<file path="config.mk">
export PLATFORM = ihp-sg13g2
export DESIGN_NAME = nexus_mem_port_ctrl_flat
export DESIGN_NICKNAME = d
export VERILOG_FILES = /design/src/rtl/nexus_mem_port_ctrl_if.sv /design/src/rtl/nexus_mem_port_ctrl.sv /design/src/flat_wrapper.sv
export SDC_FILE = /design/constraint.sdc
export NUM_CORES = 1
export LEC_CHECK = 0
export ABC_AREA = 0
export BUFFER_PORTS_ARGS = -buffer_cell sg13g2_buf_2
export CAP_MARGIN = 20
export CORE_UTILIZATION = 40
export CTS_CLUSTER_SIZE = 5
export DETAILED_ROUTE_END_ITERATION = 6
export HOLD_SLACK_MARGIN = 0.12
export PLACE_DENSITY = 0.79
export SLEW_MARGIN = 30
export SYNTH_ARGS = -nofsm -noshare
export SYNTH_HDL_FRONTEND = slang
export SYNTH_SLANG_ARGS = --single-unit
</file>
<file path="constraint.sdc">
create_clock -name clk -period 1.4 [get_ports clk]
set_clock_uncertainty 0.05 [all_clocks]
set_input_delay 0.21 -clock clk [delete_from_list [all_inputs] [get_ports clk]]
set_output_delay 0.21 -clock clk [all_outputs]
set_load 0.05 [all_outputs]
</file>
<file path="src/rtl/nexus_mem_port_ctrl_if.sv">
// Bus bundle between the NexusRV16 datapath / program loader, the memory port
// sequencer and unified memory.
interface nexus_mem_port_ctrl_if #(
  parameter int DATA_W = 16,
  parameter int ADDR_W = 16
);
  logic              sel_in;
  logic              load_valid;
  logic [DATA_W-1:0] load_data;
  logic [ADDR_W-1:0] dp_pc;
  logic              dp_rd;
  logic              dp_wr;
  logic [ADDR_W-1:0] dp_addr;
  logic [DATA_W-1:0] dp_wdata;
  logic              dp_halted;
  logic [DATA_W-1:0] instr_out;
  logic              stall;
  logic [DATA_W-1:0] rdata;
  logic              rdata_valid;
  logic [ADDR_W-1:0] load_count;
  logic [ADDR_W-1:0] mem_addr;
  logic [DATA_W-1:0] mem_wdata;
  logic              mem_we;
  logic [DATA_W-1:0] mem_rdata;

  modport master (
    output sel_in, load_valid, load_data, dp_pc, dp_rd, dp_wr, dp_addr, dp_wdata,
           dp_halted, mem_rdata,
    input  instr_out, stall, rdata, rdata_valid, load_count, mem_addr, mem_wdata, mem_we
  );

  modport slave (
    input  sel_in, load_valid, load_data, dp_pc, dp_rd, dp_wr, dp_addr, dp_wdata,
           dp_halted, mem_rdata,
    output instr_out, stall, rdata, rdata_valid, load_count, mem_addr, mem_wdata, mem_we
  );
endinterface

</file>
<file path="src/rtl/nexus_mem_port_ctrl.sv">
// Single-port memory sequencer: shares one memory port between instruction fetch,
// data load/store and program loading, inserting stalls and NOP bubbles as needed.
module nexus_mem_port_ctrl #(
  parameter int                DATA_W        = 16,
  parameter int                ADDR_W        = 16,
  parameter int                WAIT_STATES   = 0,
  parameter int                BUBBLE_CYCLES = 1,
  parameter logic [DATA_W-1:0] NOP_WORD      = '1,
  parameter logic [ADDR_W-1:0] LOAD_BASE     = '0
) (
  input logic                 clk,
  input logic                 rst,
  nexus_mem_port_ctrl_if.slave bus
);

  localparam int WW = (WAIT_STATES > 0) ? $clog2(WAIT_STATES + 1) : 1;
  localparam int BW = (BUBBLE_CYCLES > 0) ? $clog2(BUBBLE_CYCLES + 1) : 1;
  localparam logic [WW-1:0] WAIT_LAST = WW'(WAIT_STATES);
  localparam logic [BW-1:0] BUB_LAST  = BW'((BUBBLE_CYCLES > 0) ? BUBBLE_CYCLES - 1 : 0);

  typedef enum logic [1:0] {FETCH, DATA, BUBBLE, LOAD} state_t;

  localparam state_t DATA_NEXT = (BUBBLE_CYCLES > 0) ? BUBBLE : FETCH;

  state_t            state;
  logic [WW-1:0]     wait_cnt;
  logic [BW-1:0]     bub_cnt;
  logic              op_wr;
  logic [DATA_W-1:0] rdata_q;
  logic              rdata_valid_q;
  logic [ADDR_W-1:0] load_count_q;
  logic [ADDR_W-1:0] load_cnt_cur;
  logic              data_req;
  logic              wait_done;

  // The first cycle of a load session already writes at LOAD_BASE, before the count clears.
  assign load_cnt_cur = (state == LOAD) ? load_count_q : '0;
  assign data_req     = bus.dp_rd | bus.dp_wr;
  assign wait_done    = (wait_cnt == WAIT_LAST);

  assign bus.rdata       = rdata_q;
  assign bus.rdata_valid = rdata_valid_q;
  assign bus.load_count  = load_count_q;

  // sel_in overrides whatever the FSM is doing in the same cycle, aborting any access.
  always_comb begin
    bus.instr_out = NOP_WORD;
    bus.stall     = 1'b0;
    bus.mem_addr  = bus.dp_pc;
    bus.mem_wdata = bus.dp_wdata;
    bus.mem_we    = 1'b0;
    if (!rst) begin
      bus.instr_out = NOP_WORD;
    end else if (bus.sel_in) begin
      bus.stall     = 1'b1;
      bus.mem_addr  = LOAD_BASE + load_cnt_cur;
      bus.mem_wdata = bus.load_data;
      bus.mem_we    = bus.load_valid;
    end else begin
      case (state)
        FETCH: begin
          if (data_req) begin
            bus.stall = 1'b1;
          end else if (bus.dp_halted) begin
            bus.stall = 1'b0;
          end else if (wait_done) begin
            bus.instr_out = bus.mem_rdata;
          end else begin
            bus.stall = 1'b1;
          end
        end
        DATA: begin
          bus.stall    = 1'b1;
          bus.mem_addr = bus.dp_addr;
          bus.mem_we   = bus.dp_wr;
        end
        BUBBLE: begin
          bus.stall = 1'b0;
        end
        LOAD: begin
          bus.stall    = 1'b1;
          bus.mem_addr = LOAD_BASE + load_count_q;
        end
        default: begin
          bus.stall = 1'b0;
        end
      endcase
    end
  end

  always_ff @(posedge clk or negedge rst) begin
    if (!rst) begin
      state         <= FETCH;
      wait_cnt      <= '0;
      bub_cnt       <= '0;
      op_wr         <= 1'b0;
      rdata_q       <= '0;
      rdata_valid_q <= 1'b0;
      load_count_q  <= '0;
    end else begin
      rdata_valid_q <= 1'b0;
      if (bus.sel_in) begin
        state        <= LOAD;
        wait_cnt     <= '0;
        bub_cnt      <= '0;
        load_count_q <= load_cnt_cur + ADDR_W'(bus.load_valid);
      end else begin
        case (state)
          FETCH: begin
            if (data_req) begin
              state    <= DATA;
              op_wr    <= bus.dp_wr;
              wait_cnt <= '0;
            end else if (bus.dp_halted || wait_done) begin
              wait_cnt <= '0;
            end else begin
              wait_cnt <= wait_cnt + WW'(1);
            end
          end
          DATA: begin
            if (wait_done) begin
              wait_cnt <= '0;
              bub_cnt  <= '0;
              state    <= DATA_NEXT;
              if (!op_wr) begin
                rdata_q       <= bus.mem_rdata;
                rdata_valid_q <= 1'b1;
              end
            end else begin
              wait_cnt <= wait_cnt + WW'(1);
            end
          end
          BUBBLE: begin
            if (bub_cnt == BUB_LAST) begin
              bub_cnt <= '0;
              state   <= FETCH;
            end else begin
              bub_cnt <= bub_cnt + BW'(1);
            end
          end
          LOAD: begin
            state <= FETCH;
          end
          default: begin
            state <= FETCH;
          end
        endcase
      end
    end
  end

endmodule

</file>
<file path="src/flat_wrapper.sv">
// flat-port wrapper written by rule: the top's interface ports become plain ports
module nexus_mem_port_ctrl_flat 
#(
  parameter int                DATA_W        = 16,
  parameter int                ADDR_W        = 16,
  parameter int                WAIT_STATES   = 0,
  parameter int                BUBBLE_CYCLES = 1,
  parameter logic [DATA_W-1:0] NOP_WORD      = '1,
  parameter logic [ADDR_W-1:0] LOAD_BASE     = '0
)
  (clk, rst, bus_sel_in, bus_load_valid, bus_load_data, bus_dp_pc, bus_dp_rd, bus_dp_wr, bus_dp_addr, bus_dp_wdata, bus_dp_halted, bus_mem_rdata, bus_instr_out, bus_stall, bus_rdata, bus_rdata_valid, bus_load_count, bus_mem_addr, bus_mem_wdata, bus_mem_we);
  nexus_mem_port_ctrl_if #(.DATA_W(DATA_W), .ADDR_W(ADDR_W)) bus_i ();
  input logic clk;
  input logic rst;
  input wire logic [$bits(bus_i.sel_in)-1:0] bus_sel_in;
  input wire logic [$bits(bus_i.load_valid)-1:0] bus_load_valid;
  input wire logic [$bits(bus_i.load_data)-1:0] bus_load_data;
  input wire logic [$bits(bus_i.dp_pc)-1:0] bus_dp_pc;
  input wire logic [$bits(bus_i.dp_rd)-1:0] bus_dp_rd;
  input wire logic [$bits(bus_i.dp_wr)-1:0] bus_dp_wr;
  input wire logic [$bits(bus_i.dp_addr)-1:0] bus_dp_addr;
  input wire logic [$bits(bus_i.dp_wdata)-1:0] bus_dp_wdata;
  input wire logic [$bits(bus_i.dp_halted)-1:0] bus_dp_halted;
  input wire logic [$bits(bus_i.mem_rdata)-1:0] bus_mem_rdata;
  output wire logic [$bits(bus_i.instr_out)-1:0] bus_instr_out;
  output wire logic [$bits(bus_i.stall)-1:0] bus_stall;
  output wire logic [$bits(bus_i.rdata)-1:0] bus_rdata;
  output wire logic [$bits(bus_i.rdata_valid)-1:0] bus_rdata_valid;
  output wire logic [$bits(bus_i.load_count)-1:0] bus_load_count;
  output wire logic [$bits(bus_i.mem_addr)-1:0] bus_mem_addr;
  output wire logic [$bits(bus_i.mem_wdata)-1:0] bus_mem_wdata;
  output wire logic [$bits(bus_i.mem_we)-1:0] bus_mem_we;
  assign bus_i.sel_in = bus_sel_in;
  assign bus_i.load_valid = bus_load_valid;
  assign bus_i.load_data = bus_load_data;
  assign bus_i.dp_pc = bus_dp_pc;
  assign bus_i.dp_rd = bus_dp_rd;
  assign bus_i.dp_wr = bus_dp_wr;
  assign bus_i.dp_addr = bus_dp_addr;
  assign bus_i.dp_wdata = bus_dp_wdata;
  assign bus_i.dp_halted = bus_dp_halted;
  assign bus_i.mem_rdata = bus_mem_rdata;
  assign bus_instr_out = bus_i.instr_out;
  assign bus_stall = bus_i.stall;
  assign bus_rdata = bus_i.rdata;
  assign bus_rdata_valid = bus_i.rdata_valid;
  assign bus_load_count = bus_i.load_count;
  assign bus_mem_addr = bus_i.mem_addr;
  assign bus_mem_wdata = bus_i.mem_wdata;
  assign bus_mem_we = bus_i.mem_we;
  nexus_mem_port_ctrl #(.DATA_W(DATA_W), .ADDR_W(ADDR_W), .WAIT_STATES(WAIT_STATES), .BUBBLE_CYCLES(BUBBLE_CYCLES), .NOP_WORD(NOP_WORD), .LOAD_BASE(LOAD_BASE)) u_core (.clk(clk), .rst(rst), .bus(bus_i));
endmodule
</file>
==> results.py <==
metrics = {
    "route": {
        "via_per_inst": 5.41,
        "dr.first_iter.drc_count": 149,
        "drt_wl_total_um": 13200,
        "drtPass1Iterations": 4,
        "wire_per_inst_um": 26.9,
        "ant_nets": 0,
        "vias": 2669,
        "drcViolationCount": 0,
    },
    "worst_setup_path": {
        "startpoint_type": "flip-flop",
        "crit_start": "u_core.state[1]",
        "crit_required_ns": 1.14,
        "endpoint_kind": "output port",
        "regToRegStartpoint": "u_core.state[1]",
        "r2r_slack_ns": 0.06,
        "crit_arrival_ns": 1.13,
        "path_max_fanout": 6,
        "path_class": "reg2out",
    },
    "logic_synthesis": {
        "synth-compound-area-share_pct": 14.6,
        "synth-simple-area-share_pct": 19.9,
        "synth_mux_area_share_pct": 15.1,
        "synth_area_sq_um": 4080,
        "syn_inst": 263,
        "ys_types": 23,
        "synth_xor_area_share_pct": 0,
        "postSynthAreaPerCell_sq_um": 15.5,
        "seq_area_frac_synth_pct": 43.2,
        "synth_comb_area_leader": "simple AND/OR/NAND/NOR gates",
        "synth-seq-cells": 36,
        "syn-num-nets": 350,
        "synth_warnings": 1,
    },
    "timing": {
        "worst_hold_slack_ns": 0.138,
        "period_minus_slack_ns": 1.39,
        "fin_crit_sh_pct": 99.6,
        "slew_viol_final": 0,
        "drv_fanout": 0,
        "max_freq_ghz": 0.717,
        "setup_violations": 0,
        "rsz0062_at_grt": "yes",
        "hold_violations": 0,
        "slew_headroom_pct": 90.8,
        "setup_slack_ns": 0.00624,
        "worstMarginPinSlew_ns": 0.230,
    },
    "cts": {
        "clk_pin_slew_ns": 0.04,
        "clock_latency_ns": 0.22,
        "numCtsBuffers": 9,
        "htreeDepth": 3,
        "cts_tree": "done",
        "clock-root-buffer": "buf_4",
        "clockBufferDepth": 2,
        "cts.sinks": 36,
    },
    "final_layout": {
        "n_fill_cell": 524,
        "finalNonFillerCells": 493,
        "fin_area_sq_um": 6440,
        "antenna_cells_inserted": 0,
        "drive_gt1_share_pct": 42.0,
        "syn2layout_area_growth_pct": 57.8,
        "nets": 575,
    },
    "global_routing": {
        "grt_pass1_vias": 2582,
        "track_usage_pct": 8.96,
        "grt_max_degree": 9,
        "antenna_found_initial": 0,
        "grt_pass1_wl_um": 18400,
        "overflow": 0,
    },
    "power_and_ir_drop": {
        "switching_share_pct": 29.8,
        "p_leak_nw": 260,
        "power-per-cell-area_nw_per_um2": 503,
        "switchingPower_uw": 967,
        "clock_power_share_pct": 15.9,
        "pwr-share-seq_pct": 52.5,
        "p_int_mw": 2.28,
        "peakVddDrop_mv": 7.56,
        "power_mw": 3.24,
        "pwr-share-comb_pct": 31.6,
    },
    "die": {
        "die_x_um": 136,
        "die_y_um": 136,
        "num_io_pins": 170,
        "die-area_sq_um": 18500,
        "num_rows": 26,
        "taps": 0,
        "start_util_pct": 41.4,
        "coreArea_sq_um": 9860,
    },
    "placed_design": {
        "port_buffers": 169,
        "dpl_cell_area_sq_um": 5850,
        "place_ws_ns": 0.0147,
        "gp_congestion": 0.565,
        "hpwl_um": 10700,
        "dp_cells": 459,
    },
    "status": {
        "status": "finished, final reports clean",
    },
    "min_path": {
        "hp-start": "bus_mem_rdata[6]",
        "min_path_type": "in2reg",
    },
    "run": {
        "max_cap_viol_count": 0,
    },
}
metal layers:
metal	up-vias	track usage, %	routed length [um]	part of all wire (%)
Metal1	1404	-	-	-
Metal2	1206	23.2	7110	54
Metal3	59	13.7	5740	43
Metal4	0	0	389	2.9
Metal5	-	0	0	0
synthesized netlist by cell type:
master	count	area share, %
dfrbpq_1	36	43
inv_1	27	3.6
mux2_1	34	15
and3_1	2	0.62
and4_1	2	0.71
o21ai_1	33	7.3
a21o_1	3	0.93
nor4_2	1	0.53
nor4_1	2	0.53
or2_1	17	3.8
nor2_1	6	1.1
buf_1	14	2.5
nor2b_1	2	0.44
nand2b_1	2	0.44
and2_1	2	0.44
nand4_1	10	2.7
buf_8	2	1.2
a21oi_1	7	1.6
nor3_1	7	1.6
nand2_1	25	4.4
nand3_1	9	2.0
a22oi_1	18	4.8
or3_1	2	0.62
layout by cell type (no fill, tap or decap):
cell type	Yosys	layout
buf_2	0	150
buf_4	0	41
buf_1	14	40
mux2_1	34	34
o21ai_1	33	33
inv_1	27	31
dfrbpq_1	36	30
nand2_1	25	24
a22oi_1	18	18
or2_1	17	17
nand4_1	10	10
nand3_1	9	9
a21oi_1	7	7
dlygate4sd3_1	0	7
nor3_1	7	6
dfrbpq_2	0	6
nor2_1	6	5
buf_8	2	4
a21o_1	3	3
and4_1	2	2
nor2b_1	2	2
and3_1	2	2
or3_1	2	2
nor4_1	2	2
nor3_2	0	1
nand2b_2	0	1
nor2_2	0	1
nand2_2	0	1
and2_1	2	1
and2_2	0	1
nand2b_1	2	1
nor4_2	1	1
sequential cells by signal, indices dropped and copies added (netlist names):
name                    flops
u_core.bus.rdata_valid      1
u_core.bus.load_count      16
u_core.op_wr                1
u_core.bus.rdata           16
u_core.state                2
final timing paths:
kind	cells after the start	end
max in group asynchronous	3	u_core.bus.rdata[10]
hold / removal	2	u_core.bus.rdata[6]
hold reg to reg	2	u_core.op_wr
setup / recovery	6	bus_mem_addr[1]
min in group asynchronous	2	u_core.state[1]
setup reg to reg	7	u_core.bus.load_count[12]
metrics by stage:
stage,utilization [%],setup TNS [ns]
after detailed placement,59.3,0
after global routing,65.4,-1.55
final,65.4,0
after floorplan,-,-0.0209
after CTS,62.7,0
after global placement,59.3,0
worst max-delay path, cell delays in order, from the launching register on:
cell and delay [ns]:
dfrbpq_2 0.21, nand2b_2 0.12, nor2_2 0.09, nand2_2 0.10
buf_4 0.12, o21ai_1 0.12, buf_4 0.16
area by class of cell:
| type | instances | area [sq um] | area share [%] |
|---|---|---|---|
| repair buffers | 230 | 2300 | 35.7 |
| multi-input cells | 184 | 2050 | 31.8 |
| flip-flops and latches | 36 | 1770 | 27.5 |
| clock buffers | 12 | 152 | 2.36 |
| inverters | 27 | 147 | 2.28 |
| clock inverters | 4 | 21.8 | 0.338 |
logic make-up (layout without fill, tap and decap cells):
kind of cell,after synthesis,in the layout
compound gates,61,61
simple gates,89,89
flops,36,36
mux,34,34
buf+inv,43,273
power by group through the flow:
| stage | clock network, mW | logic (mW) | registers [mW] |
|---|---|---|---|
| after floorplan | 0 | 0.339 | 1.99 |
| final | 0.517 | 1.02 | 1.70 |
| after global routing | 0.569 | 1.07 | 1.72 |
| after global placement | 0 | 0.972 | 1.71 |
| after CTS | 0.523 | 1.00 | 1.70 |
| after detailed placement | 0 | 0.983 | 1.72 |
timing repair:
| action | CTS | global route |
|---|---|---|
| pin swaps | 0 | 9 |
| gates resized for setup | 26 | 20 |
| endpoints found under the setup margin | 28 | 31 |
| setup buffers | 5 | 6 |
| endpoints found under the hold margin | 0 | 7 |
| hold buffers | 0 | 7 |
Note: power is estimated with default switching activity, not from simulation.
